$ cat src/rtl/vga_sync_detector_pkg.sv
// ---------------------------------------------------------------------------
// vga_sync_detector_pkg
// Shared width parameters for the VGA sync measurement path, plus the
// classification used when a measured low pulse cannot be expressed in the
// Counter's Sync_pulse encoding.
// ---------------------------------------------------------------------------
package vga_sync_detector_pkg;

    // Width of the period counter / Count_max encoding.
    localparam int REZ_MAX_WIDTH_DEF = 11;
    // Width of the Sync_pulse encoding.
    localparam int PULSE_WIDTH_DEF   = 8;
    // Consecutive matching measurements needed before Locked.
    localparam int LOCK_COUNT_DEF    = 4;

    // How a measured low width maps onto Sync_pulse.
    typedef enum logic [1:0] {
        FMT_OK     = 2'd0,
        FMT_NARROW = 2'd1,  // low width below 2, encodes as 0
        FMT_WIDE   = 2'd2   // too wide or not shorter than the period, encodes as all-ones
    } fmt_t;

endpackage

$ cat src/rtl/vga_sync_detector_if.sv
// ---------------------------------------------------------------------------
// vga_sync_detector_if
// Bundles the raw sync line and the measurement results.
//   Sync_in     : raw active-low sync line (async to Clk)
//   Meas_valid  : one-cycle strobe, a new measurement is presented
//   Period_meas : period - 1 (Count_max encoding)
//   Pulse_meas  : low width - 2 (Sync_pulse encoding)
//   Locked      : stable timing detected
//   Timeout     : sticky loss-of-signal flag
//   Format_err  : last measurement not encodable
// master = the detector, slave = the configuration-bus side.
// ---------------------------------------------------------------------------
interface vga_sync_detector_if #(
    parameter int REZ_MAX_WIDTH = vga_sync_detector_pkg::REZ_MAX_WIDTH_DEF,
    parameter int PULSE_WIDTH   = vga_sync_detector_pkg::PULSE_WIDTH_DEF
);
    import vga_sync_detector_pkg::*;

    logic                     Sync_in;
    logic                     Meas_valid;
    logic [REZ_MAX_WIDTH-1:0] Period_meas;
    logic [PULSE_WIDTH-1:0]   Pulse_meas;
    logic                     Locked;
    logic                     Timeout;
    logic                     Format_err;

    modport master (
        input  Sync_in,
        output Meas_valid, Period_meas, Pulse_meas, Locked, Timeout, Format_err
    );

    modport slave (
        output Sync_in,
        input  Meas_valid, Period_meas, Pulse_meas, Locked, Timeout, Format_err
    );

endinterface

$ cat src/rtl/vga_sync_detector_sync_edge_detect.sv
// ---------------------------------------------------------------------------
// sync_edge_detect
// Two-flop synchronizer for an idle-high line followed by an edge register.
//   Clk, Rst : clock, asynchronous active-low reset
//   Sync_in  : raw asynchronous line
//   Sync_s   : synchronized line
//   Fall_p   : high for one cycle on a synchronized falling edge
//   Rise_p   : high for one cycle on a synchronized rising edge
// All flops reset to 1 so no spurious edge is reported after reset.
// ---------------------------------------------------------------------------
module sync_edge_detect (
    input  logic Clk,
    input  logic Rst,
    input  logic Sync_in,
    output logic Sync_s,
    output logic Fall_p,
    output logic Rise_p
);

    logic meta_q, meta_d;
    logic sync_q, sync_d;
    logic prev_q, prev_d;

    always_comb begin
        meta_d = Sync_in;
        sync_d = meta_q;
        prev_d = sync_q;
    end

    always_ff @(posedge Clk or negedge Rst) begin
        if (!Rst) begin
            meta_q <= 1'b1;
            sync_q <= 1'b1;
            prev_q <= 1'b1;
        end else begin
            meta_q <= meta_d;
            sync_q <= sync_d;
            prev_q <= prev_d;
        end
    end

    assign Sync_s = sync_q;
    assign Fall_p = prev_q & ~sync_q;
    assign Rise_p = ~prev_q & sync_q;

endmodule

$ cat src/rtl/vga_sync_detector.sv
// ---------------------------------------------------------------------------
// vga_sync_detector
// Measures period and low-pulse width of one sync line and reports them in
// the Counter's Config encoding, declares lock after LOCK_COUNT consecutive
// identical measurements and flags loss of signal.
//   Clk : pixel clock
//   Rst : asynchronous active-low reset
//   bus : vga_sync_detector_if.master (Sync_in in, measurement results out)
// ---------------------------------------------------------------------------
module vga_sync_detector #(
    parameter int REZ_MAX_WIDTH = vga_sync_detector_pkg::REZ_MAX_WIDTH_DEF,
    parameter int PULSE_WIDTH   = vga_sync_detector_pkg::PULSE_WIDTH_DEF,
    parameter int LOCK_COUNT    = vga_sync_detector_pkg::LOCK_COUNT_DEF
) (
    input  logic                Clk,
    input  logic                Rst,
    vga_sync_detector_if.master bus
);
    import vga_sync_detector_pkg::*;

    localparam logic [1:0] ST_IDLE    = 2'd0;
    localparam logic [1:0] ST_MEASURE = 2'd1;
    localparam logic [1:0] ST_CHECK   = 2'd2;
    localparam logic [1:0] ST_LOCKED  = 2'd3;

    localparam logic [REZ_MAX_WIDTH-1:0] CNT_ONE    = REZ_MAX_WIDTH'(1);
    localparam logic [REZ_MAX_WIDTH-1:0] CNT_TWO    = REZ_MAX_WIDTH'(2);
    localparam logic [REZ_MAX_WIDTH-1:0] CNT_MAX    = '1;
    // Widest low pulse whose (width - 2) still fits in PULSE_WIDTH bits.
    localparam logic [REZ_MAX_WIDTH-1:0] LOW_MAX_OK = REZ_MAX_WIDTH'((2 ** PULSE_WIDTH) + 1);
    localparam logic [3:0]               MATCH_TGT  = 4'(LOCK_COUNT - 1);

    logic sync_s, fall_p, rise_p;

    sync_edge_detect u_edge (
        .Clk    (Clk),
        .Rst    (Rst),
        .Sync_in(bus.Sync_in),
        .Sync_s (sync_s),
        .Fall_p (fall_p),
        .Rise_p (rise_p)
    );

    logic [1:0]               state_q, state_d;
    logic [3:0]               match_cnt_q, match_cnt_d;
    logic [REZ_MAX_WIDTH-1:0] period_q, period_d;
    logic [REZ_MAX_WIDTH-1:0] low_q, low_d;
    logic                     low_run_q, low_run_d;
    logic                     meas_valid_q, meas_valid_d;
    logic [REZ_MAX_WIDTH-1:0] period_meas_q, period_meas_d;
    logic [PULSE_WIDTH-1:0]   pulse_meas_q, pulse_meas_d;
    logic                     locked_q, locked_d;
    logic                     timeout_q, timeout_d;
    logic                     fmt_err_q, fmt_err_d;

    fmt_t                     meas_fmt;
    logic [REZ_MAX_WIDTH-1:0] meas_period;
    logic [PULSE_WIDTH-1:0]   meas_pulse;
    logic                     meas_match;
    logic                     timeout_hit;

    // Period and low-width counters; the count present at a falling edge is
    // the length of the line that just ended.
    always_comb begin
        period_d  = period_q;
        low_d     = low_q;
        low_run_d = low_run_q;
        if (fall_p) begin
            period_d  = CNT_ONE;
            low_d     = CNT_ONE;
            low_run_d = 1'b1;
        end else begin
            if (period_q != CNT_MAX) period_d = period_q + CNT_ONE;
            if (rise_p) begin
                low_run_d = 1'b0;
            end else if (low_run_q && !sync_s && (low_q != CNT_MAX)) begin
                low_d = low_q + CNT_ONE;
            end
        end
    end

    // Encode the measurement that completes on this falling edge.
    always_comb begin
        meas_period = period_q - CNT_ONE;
        if (low_q < CNT_TWO) begin
            meas_fmt = FMT_NARROW;
        end else if ((low_q > LOW_MAX_OK) || (low_q >= period_q)) begin
            meas_fmt = FMT_WIDE;
        end else begin
            meas_fmt = FMT_OK;
        end
        case (meas_fmt)
            FMT_NARROW: meas_pulse = '0;
            FMT_WIDE:   meas_pulse = '1;
            default:    meas_pulse = PULSE_WIDTH'(low_q - CNT_TWO);
        endcase
    end

    // Saturated pulse values could coincide with real ones, so an erroneous
    // measurement on either side never matches.
    assign meas_match = (meas_fmt == FMT_OK) && !fmt_err_q &&
                        (meas_period == period_meas_q) && (meas_pulse == pulse_meas_q);
    // An edge in the saturation cycle wins over the timeout.
    assign timeout_hit = !fall_p && (period_q == CNT_MAX);

    // State register (plus all other flops).
    always_ff @(posedge Clk or negedge Rst) begin
        if (!Rst) begin
            state_q       <= ST_IDLE;
            match_cnt_q   <= '0;
            period_q      <= '0;
            low_q         <= '0;
            low_run_q     <= 1'b0;
            meas_valid_q  <= 1'b0;
            period_meas_q <= '0;
            pulse_meas_q  <= '0;
            locked_q      <= 1'b0;
            timeout_q     <= 1'b0;
            fmt_err_q     <= 1'b0;
        end else begin
            state_q       <= state_d;
            match_cnt_q   <= match_cnt_d;
            period_q      <= period_d;
            low_q         <= low_d;
            low_run_q     <= low_run_d;
            meas_valid_q  <= meas_valid_d;
            period_meas_q <= period_meas_d;
            pulse_meas_q  <= pulse_meas_d;
            locked_q      <= locked_d;
            timeout_q     <= timeout_d;
            fmt_err_q     <= fmt_err_d;
        end
    end

    // Next-state logic.
    always_comb begin
        state_d     = state_q;
        match_cnt_d = match_cnt_q;
        if (timeout_hit) begin
            state_d     = ST_IDLE;
            match_cnt_d = '0;
        end else if (fall_p) begin
            case (state_q)
                ST_IDLE: state_d = ST_MEASURE;
                ST_MEASURE: begin
                    state_d     = ST_CHECK;
                    match_cnt_d = '0;
                end
                ST_CHECK: begin
                    if (meas_match) begin
                        match_cnt_d = match_cnt_q + 4'd1;
                        if (match_cnt_d >= MATCH_TGT) state_d = ST_LOCKED;
                    end else begin
                        match_cnt_d = '0;
                    end
                end
                ST_LOCKED: begin
                    if (!meas_match) begin
                        state_d     = ST_CHECK;
                        match_cnt_d = '0;
                    end
                end
                default: state_d = ST_IDLE;
            endcase
        end
    end

    // Output logic: results move only with Meas_valid, except the timeout path.
    always_comb begin
        meas_valid_d  = 1'b0;
        period_meas_d = period_meas_q;
        pulse_meas_d  = pulse_meas_q;
        locked_d      = locked_q;
        timeout_d     = timeout_q;
        fmt_err_d     = fmt_err_q;
        if (timeout_hit) begin
            timeout_d = 1'b1;
            locked_d  = 1'b0;
        end else if (fall_p) begin
            timeout_d = 1'b0;
            if (state_q != ST_IDLE) begin
                meas_valid_d  = 1'b1;
                period_meas_d = meas_period;
                pulse_meas_d  = meas_pulse;
                fmt_err_d     = (meas_fmt != FMT_OK);
                locked_d      = (state_d == ST_LOCKED);
            end
        end
    end

    assign bus.Meas_valid  = meas_valid_q;
    assign bus.Period_meas = period_meas_q;
    assign bus.Pulse_meas  = pulse_meas_q;
    assign bus.Locked      = locked_q;
    assign bus.Timeout     = timeout_q;
    assign bus.Format_err  = fmt_err_q;

endmodule
$ cat src/flat_wrapper.sv
// flat-port wrapper written by rule: the top's interface ports become plain ports
module vga_sync_detector_flat import vga_sync_detector_pkg::*;
#(
    parameter int REZ_MAX_WIDTH = vga_sync_detector_pkg::REZ_MAX_WIDTH_DEF,
    parameter int PULSE_WIDTH   = vga_sync_detector_pkg::PULSE_WIDTH_DEF,
    parameter int LOCK_COUNT    = vga_sync_detector_pkg::LOCK_COUNT_DEF
)
  (Clk, Rst, bus_Sync_in, bus_Meas_valid, bus_Period_meas, bus_Pulse_meas, bus_Locked, bus_Timeout, bus_Format_err);
  vga_sync_detector_if #(.REZ_MAX_WIDTH(REZ_MAX_WIDTH), .PULSE_WIDTH(PULSE_WIDTH)) bus_i ();
  input  logic Clk;
  input  logic Rst;
  input wire logic [$bits(bus_i.Sync_in)-1:0] bus_Sync_in;
  output wire logic [$bits(bus_i.Meas_valid)-1:0] bus_Meas_valid;
  output wire logic [$bits(bus_i.Period_meas)-1:0] bus_Period_meas;
  output wire logic [$bits(bus_i.Pulse_meas)-1:0] bus_Pulse_meas;
  output wire logic [$bits(bus_i.Locked)-1:0] bus_Locked;
  output wire logic [$bits(bus_i.Timeout)-1:0] bus_Timeout;
  output wire logic [$bits(bus_i.Format_err)-1:0] bus_Format_err;
  assign bus_i.Sync_in = bus_Sync_in;
  assign bus_Meas_valid = bus_i.Meas_valid;
  assign bus_Period_meas = bus_i.Period_meas;
  assign bus_Pulse_meas = bus_i.Pulse_meas;
  assign bus_Locked = bus_i.Locked;
  assign bus_Timeout = bus_i.Timeout;
  assign bus_Format_err = bus_i.Format_err;
  vga_sync_detector #(.REZ_MAX_WIDTH(REZ_MAX_WIDTH), .PULSE_WIDTH(PULSE_WIDTH), .LOCK_COUNT(LOCK_COUNT)) u_core (.Clk(Clk), .Rst(Rst), .bus(bus_i));
endmodule
$ cat config.mk
export PLATFORM = ihp-sg13g2
export DESIGN_NAME = vga_sync_detector_flat
export DESIGN_NICKNAME = d
export VERILOG_FILES = /design/src/rtl/vga_sync_detector_pkg.sv /design/src/rtl/vga_sync_detector_if.sv /design/src/rtl/vga_sync_detector_sync_edge_detect.sv /design/src/rtl/vga_sync_detector.sv /design/src/flat_wrapper.sv
export SDC_FILE = /design/constraint.sdc
export NUM_CORES = 1
export LEC_CHECK = 0
export BUFFER_PORTS_ARGS = -buffer_cell sg13g2_buf_2
export CORE_ASPECT_RATIO = 0.6
export CORE_MARGIN = 20
export CORE_UTILIZATION = 30
export CTS_BUF_LIST = sg13g2_buf_8
export DETAILED_ROUTE_END_ITERATION = 6
export GPL_TIMING_DRIVEN = 0
export SLEW_MARGIN = 20
export SYNTH_ARGS = -nofsm -noshare
export SYNTH_HDL_FRONTEND = slang
export SYNTH_SLANG_ARGS = --single-unit
$ cat constraint.sdc
create_clock -name Clk -period 1.65 [get_ports Clk]
set_input_delay 0.0825 -clock Clk [delete_from_list [all_inputs] [get_ports Clk]]
set_output_delay 0.0825 -clock Clk [all_outputs]
set_load 0.01 [all_outputs]
# Word-level counts from Yosys, hierarchy flattened
# Index checks and enable logic that the tools add are counted.
[classes] n_addsub=5 magnitude_cmp=4 n_eq_ne=13 n_mux=29 n_bitwise=5 n_reduce_logical=24
[op_table] cell="11-bit 2-to-1 mux" n=5
[op_table] cell="11-bit by 1-bit adder with 11-bit output (second input constant)" n=2
[op_table] cell="11-bit inequality test (second input constant)" n=2
[op_table] cell="4-bit 2-to-1 mux" n=4
[op_table] cell="8-bit case mux with 2 select lines" n=1
[op_table] cell="2-bit 2-to-1 mux" n=7
[op_table] cell="2-bit nonzero test" n=7
[op_table] cell="4-bit case mux with 3 select lines" n=1
[op_table] cell="11-bit == test" n=1
[op_table] cell="11-bit == test (second input constant)" n=1
[op_table] cell="11-bit >= comparator" n=1
[op_table] cell="11-bit by 9-bit greater-than comparator with 1-bit output (second input constant)" n=1
[op_table] cell="11-bit by 2-bit < comparator with 1-bit output (second input constant)" n=1
[op_table] cell="11-bit by 1-bit subtractor with 11-bit output (second input constant)" n=1
[op_table] cell="1-bit 2-to-1 mux" n=10
[op_table] cell="2-bit == test (second input constant)" n=4
[op_table] cell="8-bit == test" n=1
[op_table] cell="2-bit case mux with 4 select lines" n=1
[op_table] cell="8-bit by 2-bit subtractor with 8-bit output (second input constant)" n=1
[op_table] cell="1-bit logical AND" n=6
[op_table] cell="3-bit AND reduction" n=2
[op_table] cell="4-bit by 1-bit adder with 4-bit output (second input constant)" n=1
[op_table] cell="2-bit by 1-bit == test with 1-bit output (second input constant)" n=2
[op_table] cell="4-bit by 2-bit >= comparator with 1-bit output (second input constant)" n=1
[op_table] cell="other kinds (9)" n=16
[totals] reg_bits=55 elab_cells=94

# Logic depth before layout (Yosys ltp)
# Gate-level depths: netlist of the first run.
[logic_depth] ltp_word=16 depth_mapped=11 mapped_depth_nobuf=8

# Hierarchy
# Synthesis of the first run repeated with hierarchy kept, for this count alone.
[hier_totals] cells_unflattened=426 area_unflattened_um2=6366.4
[modules_own_cells] mod="vga_sync_detector" n_inst=1 cells_each=419 area_per_inst_um2=6183.2 seq_area_each_um2=2547.4
[modules_own_cells] mod="sync_edge_detect" n_inst=1 cells_each=7 area_per_inst_um2=183.3 seq_area_each_um2=147.0

# Worst setup path before layout of the first run
# No wires, ideal clock.
[synth_timing] path_type="register to register" startpoint="register u_core.low_q[4]" endpoint="register u_core.locked_q, in the netlist u_core.bus.Locked" setup_ps=129 arrival_ps=1583 t_required_ps=1521 setup_slack_ps=-63 stages_incl_launch_ff=12 period_less_slack_ps=1713 path_cell_list="dfrbpq_1 buf_16 or4_1 buf_4 nor4_2 nor2_2 a22oi_1 nand3_1 nor4_2 buf_8 nand4_1 o21ai_1"
[synth_between] elab_chain_len=16 word_cells_on_any_way=24
[synth_rtl] item="from (decl)" line="vga_sync_detector.sv:47" text="logic [REZ_MAX_WIDTH-1:0] low_q, low_d;"
[synth_rtl] item="from (signal assigned)" line="vga_sync_detector.sv:124" text="low_q <= low_d;"
[synth_rtl] item="11-bit by 9-bit greater-than comparator with 1-bit output / 11-bit >= comparator (equally long branches)" line="vga_sync_detector.sv:87" text="end else if ((low_q > LOW_MAX_OK) || (low_q >= period_q)) begin"
[synth_rtl] item="1-bit logical OR" line="vga_sync_detector.sv:87"
[synth_rtl] item="2-bit 2-to-1 mux" line="vga_sync_detector.sv:87"
[synth_rtl] item="2-bit 2-to-1 mux" line="vga_sync_detector.sv:85" text="if (low_q < CNT_TWO) begin"
[synth_rtl] item="2-bit == test, or another cell as far along" line="vga_sync_detector.sv:92" text="case (meas_fmt)"
[synth_rtl] item="8-bit case mux with 2 select lines / 1-bit logical AND (equally long branches)" line="vga_sync_detector.sv:92, vga_sync_detector.sv:101"
[synth_rtl] item="8-bit == test / 1-bit logical AND (equally long branches)" line="vga_sync_detector.sv:102, vga_sync_detector.sv:101"
[synth_rtl] item="1-bit logical AND (*)" line="vga_sync_detector.sv:102" text="(meas_period == period_meas_q) && (meas_pulse == pulse_meas_q);"
[synth_rtl] item="2-bit 2-to-1 mux, on equally long branches" line="vga_sync_detector.sv:158, vga_sync_detector.sv:150"
[synth_rtl] item="2-bit case mux with 4 select lines (*)" line="vga_sync_detector.sv:143" text="case (state_q)"
[synth_rtl] item="2-bit 2-to-1 mux (*)" line="vga_sync_detector.sv:142" text="end else if (fall_p) begin"
[synth_rtl] item="2-bit 2-to-1 mux (*)" line="vga_sync_detector.sv:139" text="if (timeout_hit) begin"
[synth_rtl] item="2-bit == test (*)" line="vga_sync_detector.sv:186" text="locked_d = (state_d == ST_LOCKED);"
[synth_rtl] item="1-bit 2-to-1 mux (*)" line="vga_sync_detector.sv:181" text="if (state_q != ST_IDLE) begin"
[synth_rtl] item="1-bit 2-to-1 mux (*)" line="vga_sync_detector.sv:179" text="end else if (fall_p) begin"
[synth_rtl] item="1-bit 2-to-1 mux (*)" line="vga_sync_detector.sv:176" text="if (timeout_hit) begin"
[synth_rtl] item="to (signal assigned)" line="vga_sync_detector.sv:129" text="locked_q <= locked_d;"
[synth_rtl] item="to (decl)" line="vga_sync_detector.sv:52" text="logic locked_q, locked_d;"
# Every way passes the cells marked *; elsewhere a longest branch is shown, timed or not. The select of a mux whose other input is x is not followed.
# A chain may end at the register's enable or synchronous reset.

# Final worst setup path of the first run
[layout_timing] startpoint="register u_core.low_q[4]" endpoint="register u_core.match_cnt_q[0]"
[layout_between] elab_chain_len=12 word_cells_on_any_way=21
[layout_rtl] item="11-bit by 9-bit greater-than comparator with 1-bit output / 11-bit >= comparator (equally long branches)" line="vga_sync_detector.sv:87"
[layout_rtl] item="1-bit logical OR" line="vga_sync_detector.sv:87"
[layout_rtl] item="2-bit 2-to-1 mux" line="vga_sync_detector.sv:87"
[layout_rtl] item="2-bit 2-to-1 mux" line="vga_sync_detector.sv:85"
[layout_rtl] item="2-bit == test, or another cell as far along" line="vga_sync_detector.sv:92"
[layout_rtl] item="8-bit case mux with 2 select lines / 1-bit logical AND (equally long branches)" line="vga_sync_detector.sv:92, vga_sync_detector.sv:101"
[layout_rtl] item="8-bit == test / 1-bit logical AND (equally long branches)" line="vga_sync_detector.sv:102, vga_sync_detector.sv:101"
[layout_rtl] item="1-bit logical AND (*)" line="vga_sync_detector.sv:102"
[layout_rtl] item="4-bit 2-to-1 mux" line="vga_sync_detector.sv:150" text="if (meas_match) begin"
[layout_rtl] item="4-bit case mux with 3 select lines" line="vga_sync_detector.sv:143"
[layout_rtl] item="4-bit 2-to-1 mux" line="vga_sync_detector.sv:142"
[layout_rtl] item="4-bit 2-to-1 mux" line="vga_sync_detector.sv:139"
[layout_rtl] item="to (signal assigned)" line="vga_sync_detector.sv:122" text="match_cnt_q <= match_cnt_d;"
[layout_rtl] item="to (decl)" line="vga_sync_detector.sv:45" text="logic [3:0] match_cnt_q, match_cnt_d;"
# Marks and branches as above.

==> results.md, run 1 <==
• **count of different cell masters after synthesis** 34
• **required arrival time at the worst endpoint** 1.71 ns
• **deepest clock path buffer count** 2
• **endpoint with the worst hold slack** u_core.u_edge.Sync_s$_DFF_PN1_
• **Placed Instances** 505
• **Root Buffer** sg13g2_buf_8
• **Mapped Cells** 440
• **detailed placement HPWL** 12600 um
• **final critical path time including I/O delays and setup** 2.03 ns
• **Worst Setup Path Type** reg2reg
• **final WL** 16800 um
• **TritonCTS clock tree** built
• **Synth Register Bits** 55
• **actual transition at the worst max-transition pin** 0.280 ns
• **library cell occupying the most area in the post-synthesis netlist** sg13g2_dfrbpq_1
• **clock network fraction of total power** 0.144
• **remaining routing DRC violations** 0
• **synthesized-area fraction occupied by xor and xnor cells** 0.0832
• **violations in the final reports** negative setup slack
• **simple logic cell fraction of the synthesized area** 0.273
• **clock latency on the worst-skew pair** 0.19 ns
• **number of levels in the clock H-tree** 3
• **Primary FF master, synth** sg13g2_dfrbpq_1
• **Avg WL per Cell** 29.8 um
• **area share of the largest cell type after synthesis** 0.406
• **worst-path maximum fanout** 8
• **DR vias** 3657
• **netlist area before placement** 6630 um^2
• **Synth warnings** 1
• **switching power** 1.69 mW
• **area delta synth->final** 22.5%
• **worst endpoint data arrival time** 2.09 ns
• **detailed-router iteration count before antenna repair** 4
• **global-route usage over all layers** 0.0604
• **antenna cell count** 0
• **layout cell share with drive strength beyond 1** 0.202
• **Syn Area/Cell** 15.1 um^2
• **register area share after synthesis** 0.406
• **Tapcells** 0
• **min setup slack post-route** -0.382 ns
• **Reg-to-Reg End** u_core.match_cnt_q[0]$_DFFE_PN0P_
• **placeable core area** 21000 um^2
• **launching point of the worst reg2reg path** u_core.low_q[4]$_DFFE_PN0P_
• **final core utilization** 0.387
• **global route total overflow** 0
• **Critical Path End Type** register
• **switching fraction of total power** 0.320
• **DRT Metal2 WL** 7700 um
• **largest family of logic cells by synthesized area** simple AND/OR/NAND/NOR gates
• **number of nets still failing antenna checks after routing** 0
• **ranking of synthesized cells by instance count** sg13g2_dfrbpq_1, sg13g2_o21ai_1, sg13g2_nand2_1
• **multiplexer share of the synthesized area** 0.0137
• **Relative slew margins** 0.888
• **horizontal extent of the die** 232 um
• **number of clock sinks seen by CTS** 55
• **timing-limited maximum frequency** 492 MHz
• **worst slack at placement** -0.743 ns
• **worst min path class** reg2reg
• **Hold Path Cell Cnt** 0
• **number of slew-limit violations in the final report** 0
• **VDD IR max** 6700 uV
• **starting density of the core** 0.316
• **Metal4 layer wire length in the routed design** 579 um
• **RSZ-0062 raised after global routing** true
• **cts bufs inserted** 9
• **number of non-filler instances in the completed layout** 563
• **die height** 155 um
• **synthesized-area fraction occupied by ao, oa, aoi and oai cells** 0.135
• **net count after synthesis** 443
• **FF-to-FF path depth** 14
• **power density over the cells** 651 nW/um^2
• **sequential share of power** 0.441
• **relative contribution of combinational cells to total power** 0.415
• **run status** finished, violations left
• **maximum capacitance violations** 0
• **final weighted congestion in routability-driven placement** 0.482
• **Port Buf Inserts** 25
• **cell with the largest stage delay on the worst path** sg13g2_or4_1
• **global-route wire length before repair** 24700 um
• **portion of the clock cycle consumed by the worst path in the final layout** 1.23
• **total length of routed Metal3 wires** 8470 um
• **cell with the most instances after synthesis** sg13g2_dfrbpq_1
• **cell leakage power** 852 nW
• **Critical Path, Cell by Cell** buf_1 -> or4_1 -> nor4_2 -> nor2_2 -> a22oi_1 -> buf_1 -> buf_1 -> o21ai_1 -> buf_4 -> buf_16 -> a21oi_2 -> buf_1 -> nand4_1 -> nand4_1
• **hold slack final** 0.193 ns
• **dominant cells by area after synthesis** sg13g2_dfrbpq_1, sg13g2_o21ai_1, sg13g2_xnor2_1
• **# IOs** 26
• **crit start category** register
• **slack of the worst reg-to-reg path** -0.38 ns
• **number of nets in the final layout** 562
• **Slowest Stage Delay on Critical Path** 0.25 ns
• **setup TNS** -2.86 ns
• **die footprint** 36000 um^2
• **largest net degree at the start of global routing** 9
• **floorplan row count** 29
• **antenna violations before repair** 0
• **clock-pin slew on the worst setup and hold paths** 0.03 ns
• **number of vias per cell** 6.50
• **Power Internal** 3.59 mW
• **maximum clock skew at final layout** 0.00683 ns
• **via count of the first global-routing pass** 3636
• **launch point of the worst hold path** u_core.u_edge.meta_q$_DFF_PN1_
• **count of final setup violators** 14
• **number of design-rule violations left by the first detailed-router iteration** 210
• **count of endpoints failing hold in the final timing report** 0
• **most numerous cell on the critical path** sg13g2_buf_1
• **max-fanout violation count** 0
metal layers:
| layer | share of wire | GRT usage | up-vias |
|---|---|---|---|
| Metal1 | - | - | 1807 |
| Metal4 | 0.035 | 0.000494 | 2 |
| Metal3 | 0.51 | 0.114 | 131 |
| Metal2 | 0.46 | 0.129 | 1717 |
| Metal5 | 0.00060 | 0 | - |
critical path: cells and delay by family, from the launching register on:
kind | cells | cell delay, ns
AND/OR/NAND/NOR | 5 | 0.78
buffers and inverters | 6 | 0.64
AO/OA/AOI/OAI | 3 | 0.28
flip-flops | 1 | 0.21
cells by family after synthesis:
group | after synthesis
and+or+nand+nor | 192
DFF | 55
AOI/OAI and AO/OA | 90
muxes | 5
xor gates and xnor gates | 38
buffers and inverters | 60
worst max path at each step:
stage	end	slack, ns	start	cells past startpoint
2_1_floorplan	u_core.bus.Locked$_DFFE_PN0P_	-0.04	u_core.low_q[4]$_DFFE_PN0P_	11
3_3_place_gp	u_core.bus.Locked$_DFFE_PN0P_	-0.42	u_core.low_q[4]$_DFFE_PN0P_	11
3_5_place_dp	u_core.match_cnt_q[0]$_DFFE_PN0P_	-0.74	u_core.low_q[4]$_DFFE_PN0P_	12
4_1_cts	u_core.bus.Locked$_DFFE_PN0P_	-0.38	u_core.low_q[4]$_DFFE_PN0P_	12
5_1_grt	u_core.bus.Locked$_DFFE_PN0P_	-0.47	u_core.low_q[4]$_DFFE_PN0P_	12
6_report	u_core.match_cnt_q[0]$_DFFE_PN0P_	-0.38	u_core.low_q[4]$_DFFE_PN0P_	14
layout by cell type, fill, tap and decap left out, types with 5 or more instances in the layout:
master,count
sg13g2_a21oi_1,26
sg13g2_nor4_2,7
sg13g2_o21ai_1,42
sg13g2_nor2_1,21
sg13g2_nand2_1,29
sg13g2_a21o_1,11
sg13g2_buf_2,47
sg13g2_mux2_1,5
sg13g2_xnor2_1,26
sg13g2_buf_4,12
sg13g2_a221oi_1,5
sg13g2_nand4_1,19
sg13g2_buf_1,69
sg13g2_buf_8,22
sg13g2_nor3_1,17
sg13g2_dfrbpq_1,50
sg13g2_dfrbpq_2,5
sg13g2_or2_1,7
sg13g2_nand3_1,28
sg13g2_xor2_1,12
sg13g2_nor2b_1,9
sg13g2_nand2b_1,22
sg13g2_and3_1,5
sg13g2_nand3b_1,7
sg13g2_inv_1,26
flip-flops by register name, indices dropped and copies added, names as in the netlist, 2 cells and up:
name and count:
u_core.bus.Period_meas 11, u_core.low_q 11, u_core.period_q 11, u_core.bus.Pulse_meas 8
u_core.match_cnt_q 4, u_core.state_q 2
through the flow:
step | cell area (um^2) | power (mW)
2_1_floorplan | 6640 | 3.48
3_3_place_gp | 6860 | 4.00
3_5_place_dp | 7150 | 4.13
4_1_cts | 7770 | 5.01
5_1_grt | 8120 | 5.52
6_report | 8120 | 5.29
repair_timing:
item / in CTS / in global routing
hold buffers: 1 / 0
setup buffers: 28 / 21
gates resized for setup: 36 / 42
pin swaps: 21 / 28
hold endpoints to repair: 1 / 0
setup endpoints to repair: 31 / 30
power groups by stage:
stage,clock [mW],combinational [mW],sequential (mW)
floorplan,0,1.15,2.33
global placement,0,1.68,2.32
detailed placement,0,1.79,2.33
CTS,0.775,1.92,2.32
global route,0.824,2.34,2.35
finish,0.763,2.19,2.33
layout make-up:
class / count / area [um^2]
clock inverters: 6 / 32.7
fillers: 1341 / 12900
inverters: 22 / 127
clock buffers: 9 / 212
plain buffers: 33 / 405
repair buffers: 113 / 1200
multi-input cells: 325 / 3440
flip-flops and latches: 55 / 2700
No activity file was read; power rests on OpenSTA's default activity.
==> inputs of run 2 (changes only) <==
==> constraint.sdc (replaced) <==
create_clock -name Clk -period 2 [get_ports Clk]
set_input_delay 0.1 -clock Clk [delete_from_list [all_inputs] [get_ports Clk]]
set_output_delay 0.1 -clock Clk [all_outputs]
set_load 0.01 [all_outputs]
==> results.md, run 2 (synthesis gave the netlist of run 1 again) <==
• **horizontal extent of the die** 232 um, unchanged
• **floorplan row count** 29, unchanged
• **worst-path maximum fanout** 7, -1
• **global routing Metal4 resource utilization** 0.000247, -0.000247
• **final WL** 16900 um, +0.79%
• **VDD IR max** 13100 uV, +95%
• **number of levels in the clock H-tree** 3, unchanged
• **worst endpoint data arrival time** 2.13 ns, +0.04 ns
• **Avg WL per Cell** 29.8 um, +0.25%
• **switching fraction of total power** 0.319, -0.00142
• **cell leakage power** 859 nW, +0.82%
• **total placed instance area** 7140 um^2, -0.15%
• **timing-limited maximum frequency** 482 MHz, -2.0%
• **number of clock sinks seen by CTS** 55, unchanged
• **Metal3 Use GR** 0.117, +0.00348
• **Worst Setup Path Type** reg2reg
• **run status** finished, violations left
• **count of final setup violators** 4, -10
• **Power Internal** 2.95 mW, -18%
• **required arrival time at the worst endpoint** 2.06 ns, +0.35 ns
• **RSZ-0062 raised after global routing** true
• **placeable core area** 21000 um^2, unchanged
• **detailed-router iteration count before antenna repair** 5, +1
• **area delta synth->final** 20.0%
• **die footprint** 36000 um^2, unchanged
• **launching point of the worst reg2reg path** u_core.low_q[4]$_DFFE_PN0P_
• **switching power** 1.38 mW, -18%
• **power density over the cells** 544 nW/um^2, -16%
• **portion of the clock cycle consumed by the worst path in the final layout** 1.04, -0.195
• **Root Buffer** sg13g2_buf_8
• **number of nets still failing antenna checks after routing** 0, unchanged
• **min setup slack post-route** -0.0738 ns, +0.308 ns
• **launch point of the worst hold path** bus_Sync_in
• **endpoint with the worst hold slack** u_core.u_edge.meta_q$_DFF_PN1_
• **crit start category** register
• **count of endpoints failing hold in the final timing report** 0, unchanged
• **Critical Path, Cell by Cell** buf_16 -> or4_1 -> buf_8 -> nor4_2 -> nor2_2 -> a22oi_1 -> nand3_1 -> buf_1 -> nor4_2 -> buf_8 -> buf_16 -> buf_1 -> nand4_1 -> nand3_1
• **slack of the worst reg-to-reg path** -0.07 ns, +0.31 ns
• **final critical path time including I/O delays and setup** 2.07 ns, +0.0420 ns
• **global routing usage on Metal2** 0.126, -0.00247
• **Hold Path Cell Cnt** 2, +2
• **Tapcells** 0, unchanged
• **clock latency on the worst-skew pair** 0.18 ns, about the same
• **Critical Path Source** u_core.low_q[4]$_DFFE_PN0P_
• **global-route usage over all layers** 0.0608, +0.000402
• **most used cells in the layout excluding fill and tap cells** sg13g2_buf_1, sg13g2_dfrbpq_1, sg13g2_o21ai_1, sg13g2_buf_2, sg13g2_nand2_1
• **number of slew-limit violations in the final report** 0, unchanged
• **Port Buf Inserts** 25, unchanged
• **number of nets in the final layout** 570, +1.4%
• **Critical Path End Type** register
• **FF-to-FF path depth** 14, unchanged
• **layout cell share with drive strength beyond 1** 0.157, -0.0452
• **violations in the final reports** negative setup slack
• **via count of the first global-routing pass** 3585, -1.4%
• **die height** 155 um, unchanged
• **antenna cell count** 0, unchanged
• **clock network fraction of total power** 0.142, -0.002
• **setup TNS** -0.133 ns, +2.73 ns
• **actual transition at the worst max-transition pin** 0.368 ns, +0.0876 ns
• **Reg-to-Reg End** u_core.match_cnt_q[3]$_DFFE_PN0P_
• **cell with the largest stage delay on the worst path** sg13g2_or4_1
• **cts bufs inserted** 9, unchanged
• **maximum clock skew at final layout** 0.00680 ns, -0.0000255 ns
• **maximum capacitance violations** 0, unchanged
• **DR vias** 3656, -0.027%
• **TritonCTS clock tree** built
• **largest net degree at the start of global routing** 9, unchanged
• **starting density of the core** 0.316, unchanged
• **number of vias per cell** 6.46, -0.56%
• **busiest metal layer after global routing** Metal2
• **worst min path class** in2reg
• **detailed placement HPWL** 12800 um, +1.6%
• **global-route wire length before repair** 24800 um, +0.29%
• **# IOs** 26, unchanged
• **Slowest Stage Delay on Critical Path** 0.23 ns, -0.02 ns
• **remaining routing DRC violations** 0, unchanged
• **max-fanout violation count** 0, unchanged
• **sequential share of power** 0.442, about the same
• **clock-pin slew on the worst setup and hold paths** 0.03 ns, about the same
• **relative contribution of combinational cells to total power** 0.416, about the same
• **deepest clock path buffer count** 2, unchanged
• **post-route design area** 7960 um^2, -2.0%
• **number of hold buffers added after CTS** 0, -1
• **most common library cell in the layout ignoring fill and taps** sg13g2_buf_1
• **final weighted congestion in routability-driven placement** 0.477, -1.0%
• **antenna violations before repair** 0, unchanged
• **Relative slew margins** 0.853, -0.0349
• **number of design-rule violations left by the first detailed-router iteration** 212, +0.95%
• **global route total overflow** 0, unchanged
==> run 2: critical path: cells and delay by family, from the launching register on <==
family / cells / cell delay [ns]
flip-flops: 1 / 0.20
AND/OR/NAND/NOR: 7 / 1.05
buffers and inverters: 6 / 0.56
AO/OA/AOI/OAI: 1 / 0.14
==> run 2: through the flow <==
| step | power (mW) | std cells | setup slack, ns | util | hold WS [ns] |
|---|---|---|---|---|---|
| finish | 4.33 | 566 | -0.0738 | 0.379 | 0.0246 |
| global route | 4.53 | 566 | -0.144 | 0.379 | 0.00880 |
| CTS | 4.25 | 560 | -0.0181 | 0.373 | 0.00907 |
| detailed placement | 3.38 | 504 | -0.574 | 0.340 | 0.192 |
| global placement | 3.27 | 465 | -0.0372 | 0.327 | 0.190 |
| floorplan | 2.87 | 440 | 0.287 | - | 0.151 |
==> run 2: area by class of cell <==
cell class / count / area (um^2)
inverters: 22 / 122
multi-input cells: 325 / 3400
fillers: 1344 / 13000
clock inverters: 1 / 5.44
clock buffers: 9 / 212
repair buffers: 120 / 1110
flip-flops and latches: 55 / 2700
plain buffers: 34 / 408
==> run 2: how the worst max path moves through the flow <==
stage | to | slack, ns | cells past startpoint
2_1_floorplan | u_core.bus.Locked$_DFFE_PN0P_ | 0.29 | 11
3_3_place_gp | u_core.bus.Locked$_DFFE_PN0P_ | -0.04 | 11
3_5_place_dp | u_core.bus.Locked$_DFFE_PN0P_ | -0.57 | 14
4_1_cts | u_core.bus.Format_err$_DFFE_PN0P_ | -0.02 | 18
5_1_grt | u_core.match_cnt_q[3]$_DFFE_PN0P_ | -0.14 | 13
6_report | u_core.match_cnt_q[3]$_DFFE_PN0P_ | -0.07 | 14
==> run 2: repair_timing <==
item                       4_1_cts  5_1_grt
gates resized for setup         32       13
setup endpoints to repair       14       20
setup buffers                   49       15
pin swaps                       13       19
==> run 2: routing by layer <==
metal / part of all wire / wire length, um / vias up
Metal4: 0.042 / 716 / 7
Metal3: 0.51 / 8680 / 140
Metal1: - / - / 1818
Metal5: 0.0031 / 52 / -
Metal2: 0.44 / 7440 / 1691
==> run 2: power by group through the flow <==
| stage | clock, mW | sequential [mW] | combinational, mW |
|---|---|---|---|
| finish | 0.616 | 1.92 | 1.80 |
| detailed placement | 0 | 1.92 | 1.46 |
| CTS | 0.629 | 1.91 | 1.71 |
| floorplan | 0 | 1.92 | 0.949 |
| global route | 0.665 | 1.93 | 1.94 |
| global placement | 0 | 1.92 | 1.35 |
==> inputs of run 3 (changes only) <==
--- a/config.mk
+++ b/config.mk
@@ -5,13 +5,14 @@
 export SDC_FILE = /design/constraint.sdc
 export NUM_CORES = 1
 export LEC_CHECK = 0
-export BUFFER_PORTS_ARGS = -buffer_cell sg13g2_buf_2
 export CORE_ASPECT_RATIO = 0.6
 export CORE_MARGIN = 20
 export CORE_UTILIZATION = 30
 export CTS_BUF_LIST = sg13g2_buf_8
 export DETAILED_ROUTE_END_ITERATION = 6
+export DONT_BUFFER_PORTS = 1
 export GPL_TIMING_DRIVEN = 0
+export HOLD_SLACK_MARGIN = 0.05
 export SLEW_MARGIN = 20
 export SYNTH_ARGS = -nofsm -noshare
 export SYNTH_HDL_FRONTEND = slang
==> results.md, run 3 (synthesis gave the netlist of run 1 again) <==
• **deepest clock path buffer count** 2, unchanged
• **area delta synth->final** 15.4%
• **maximum clock skew at final layout** 0.00551 ns, -0.00129 ns
• **cell leakage power** 875 nW, +1.9%
• **worst endpoint data arrival time** 2.09 ns, -0.04 ns
• **slack of the worst reg-to-reg path** -0.03 ns, +0.04 ns
• **final critical path time including I/O delays and setup** 2.03 ns, -0.0443 ns
• **number of clock sinks seen by CTS** 55, unchanged
• **Root Buffer** sg13g2_buf_8
• **cts bufs inserted** 9, unchanged
• **portion of the clock cycle consumed by the worst path in the final layout** 1.01, -0.0221
• **via count of the first global-routing pass** 3452, -3.7%
• **remaining routing DRC violations** 0, unchanged
• **die footprint** 36000 um^2, unchanged
• **Slowest Stage Delay on Critical Path** 0.23 ns, about the same
• **detailed placement HPWL** 11900 um, -7.1%
• **maximum capacitance violations** 0, unchanged
• **horizontal extent of the die** 232 um, unchanged
• **starting density of the core** 0.316, unchanged
• **final weighted congestion in routability-driven placement** 0.474, -0.63%
• **number of levels in the clock H-tree** 3, unchanged
• **final WL** 16900 um, about the same
• **required arrival time at the worst endpoint** 2.06 ns, about the same
• **Storage cell area** 2700 um^2, about the same
• **most numerous cell on the critical path** sg13g2_buf_1
• **detailed-router iteration count before antenna repair** 4, -1
• **Relative slew margins** 0.827, -0.0263
• **final core utilization** 0.365, -0.0145
• **capturing element of the worst setup path** u_core.match_cnt_q[0]$_DFFE_PN0P_
• **count of endpoints failing hold in the final timing report** 0, unchanged
• **Port Buf Inserts** 0, -100%
• **Layout fillers** 1360, +1.2%
• **TritonCTS clock tree** built
• **violations in the final reports** max-fanout violations, negative setup slack
• **antenna cell count** 0, unchanged
• **clock latency on the worst-skew pair** 0.18 ns, about the same
• **Metal4 layer wire length in the routed design** 721 um, +0.70%
• **global route total overflow** 0, unchanged
• **global-route wire length before repair** 24200 um, -2.3%
• **number of design-rule violations left by the first detailed-router iteration** 273, +29%
• **RSZ-0062 raised after global routing** true
• **min setup slack post-route** -0.0295 ns, +0.0443 ns
• **layout cell share with drive strength beyond 1** 0.112, -0.0457
• **placeable core area** 21000 um^2, unchanged
• **Worst Setup Path Type** reg2reg
• **worst min path class** reg2reg
• **# IOs** 26, unchanged
• **Avg WL per Cell** 31.9 um, +6.9%
• **DRT Metal2 WL** 7410 um, -0.38%
• **FF-to-FF path depth** 12, -2
• **crit start category** register
• **launching point of the worst reg2reg path** u_core.low_q[3]$_DFFE_PN0P_
• **count of final setup violators** 3, -1
• **VDD IR max** 6740 uV, -48%
• **number of nets in the final layout** 533, -6.5%
• **floorplan row count** 29, unchanged
• **clock-pin slew on the worst setup and hold paths** 0.03 ns, about the same
• **number of nets still failing antenna checks after routing** 0, unchanged
• **cell with the largest stage delay on the worst path** sg13g2_dfrbpq_1
• **global-route usage over all layers** 0.0595, -0.00126
• **number of slew-limit violations in the final report** 0, unchanged
• **run status** finished, violations left
• **power density over the cells** 558 nW/um^2, +2.5%
• **Multi-input gate area** 3380 um^2, -0.48%
• **Tapcells** 0, unchanged
• **die height** 155 um, unchanged
• **Critical Path End Type** register
• **DR vias** 3532, -3.4%
• **most used cells in the layout excluding fill and tap cells** sg13g2_buf_1, sg13g2_dfrbpq_1, sg13g2_o21ai_1, sg13g2_nand2_1, sg13g2_nand3_1
• **post-layout power** 4.27 mW, -1.4%
• **max-fanout violation count** 1, +1
• **most common library cell in the layout ignoring fill and taps** sg13g2_buf_1
• **antenna violations before repair** 0, unchanged
• **actual transition at the worst max-transition pin** 0.434 ns, +0.0660 ns
• **Critical Path Source** u_core.low_q[3]$_DFFE_PN0P_
• **Critical Path, Cell by Cell** buf_1 -> buf_1 -> a221oi_1 -> nand3_1 -> a22oi_1 -> nand3_1 -> buf_1 -> nor4_2 -> buf_8 -> buf_2 -> nand4_1 -> nand4_1
• **largest net degree at the start of global routing** 32, +23
• **timing-limited maximum frequency** 493 MHz, +2.2%
• **worst-path maximum fanout** 8, +1
• **Reg-to-Reg End** u_core.match_cnt_q[0]$_DFFE_PN0P_
• **total length of routed Metal3 wires** 8660 um, -0.21%
• **launch point of the worst hold path** u_core.u_edge.meta_q$_DFF_PN1_
• **number of vias per cell** 6.68, +3.4%
## run 3: cell count changes in the layout (fill, tap and decap cells not counted)
| cell | previous run | this run |
|---|---|---|
| sg13g2_a21oi_1 | 26 | 27 |
| sg13g2_a21oi_2 | 3 | 2 |
| sg13g2_buf_1 | 93 | 77 |
| sg13g2_buf_2 | 41 | 15 |
| sg13g2_buf_4 | 7 | 8 |
| sg13g2_buf_8 | 19 | 17 |
| sg13g2_dfrbpq_1 | 52 | 53 |
| sg13g2_dfrbpq_2 | 3 | 2 |
| sg13g2_dlygate4sd3_1 | 0 | 6 |
| sg13g2_nor4_1 | 4 | 5 |
| sg13g2_nor4_2 | 5 | 4 |
## run 3: worst max-delay path, delay by kind of cell, from the launching register on
kind,cells,cell delay [ns]
AO/OA/AOI/OAI,2,0.34
buffers and inverters,5,0.62
flip-flops,1,0.23
AND/OR/NAND/NOR,5,0.71
## run 3: power breakdown
part           internal (mW)  switching (mW)
Sequential              1.78           0.202
Combinational          0.780           0.885
Clock                  0.333           0.292
Total                   2.89            1.38
## run 3: metrics by stage
step / instance area [um^2] / setup WS [ns] / hold slack [ns] / setup TNS (ns) / cells
2_1_floorplan: 6630 / 0.287 / 0.151 / 0 / 440
3_3_place_gp: 6630 / -0.0377 / 0.155 / -0.0377 / 440
3_5_place_dp: 6850 / -0.583 / 0.154 / -4.83 / 470
4_1_cts: 7410 / 0.00400 / 0.0541 / 0 / 513
5_1_grt: 7650 / -0.0920 / 0.198 / -0.391 / 529
6_report: 7650 / -0.0295 / 0.197 / -0.0423 / 529
## run 3: worst min path at each step
stage               cells after the start                             end  slack, ns
finish                                  0  u_core.u_edge.Sync_s$_DFF_PN1_       0.20
global route                            0  u_core.u_edge.Sync_s$_DFF_PN1_       0.20
CTS                                     0  u_core.period_q[1]$_DFFE_PN0P_       0.05
detailed placement                      1  u_core.u_edge.meta_q$_DFF_PN1_       0.15
global placement                        1  u_core.u_edge.meta_q$_DFF_PN1_       0.16
floorplan                               1  u_core.u_edge.meta_q$_DFF_PN1_       0.15
## run 3: area by class of cell
cell class | count | area share
buffer | 36 | 0.0543
clock buffer | 9 | 0.0277
clock inverter | 1 | 0.000711
inverter | 22 | 0.0159
multi-input combinational | 325 | 0.442
sequential | 55 | 0.353
timing repair buffer | 81 | 0.107
## run 3: per-layer routing
layer / vias to the layer above / part of all wire / global-route usage
Metal1: 1743 / - / -
Metal2: 1625 / 0.44 / 0.126
Metal3: 160 / 0.51 / 0.111
Metal4: 4 / 0.043 / 0.00210
Metal5: - / 0.0046 / 0.000761
## run 3: timing repair
item | CTS | global route
pin swaps | 18 | 23
setup endpoints to repair | 13 | 16
gates resized for setup | 21 | 17
setup buffers | 33 | 11
hold buffers | 2 | 4
hold endpoints to repair | 26 | 13
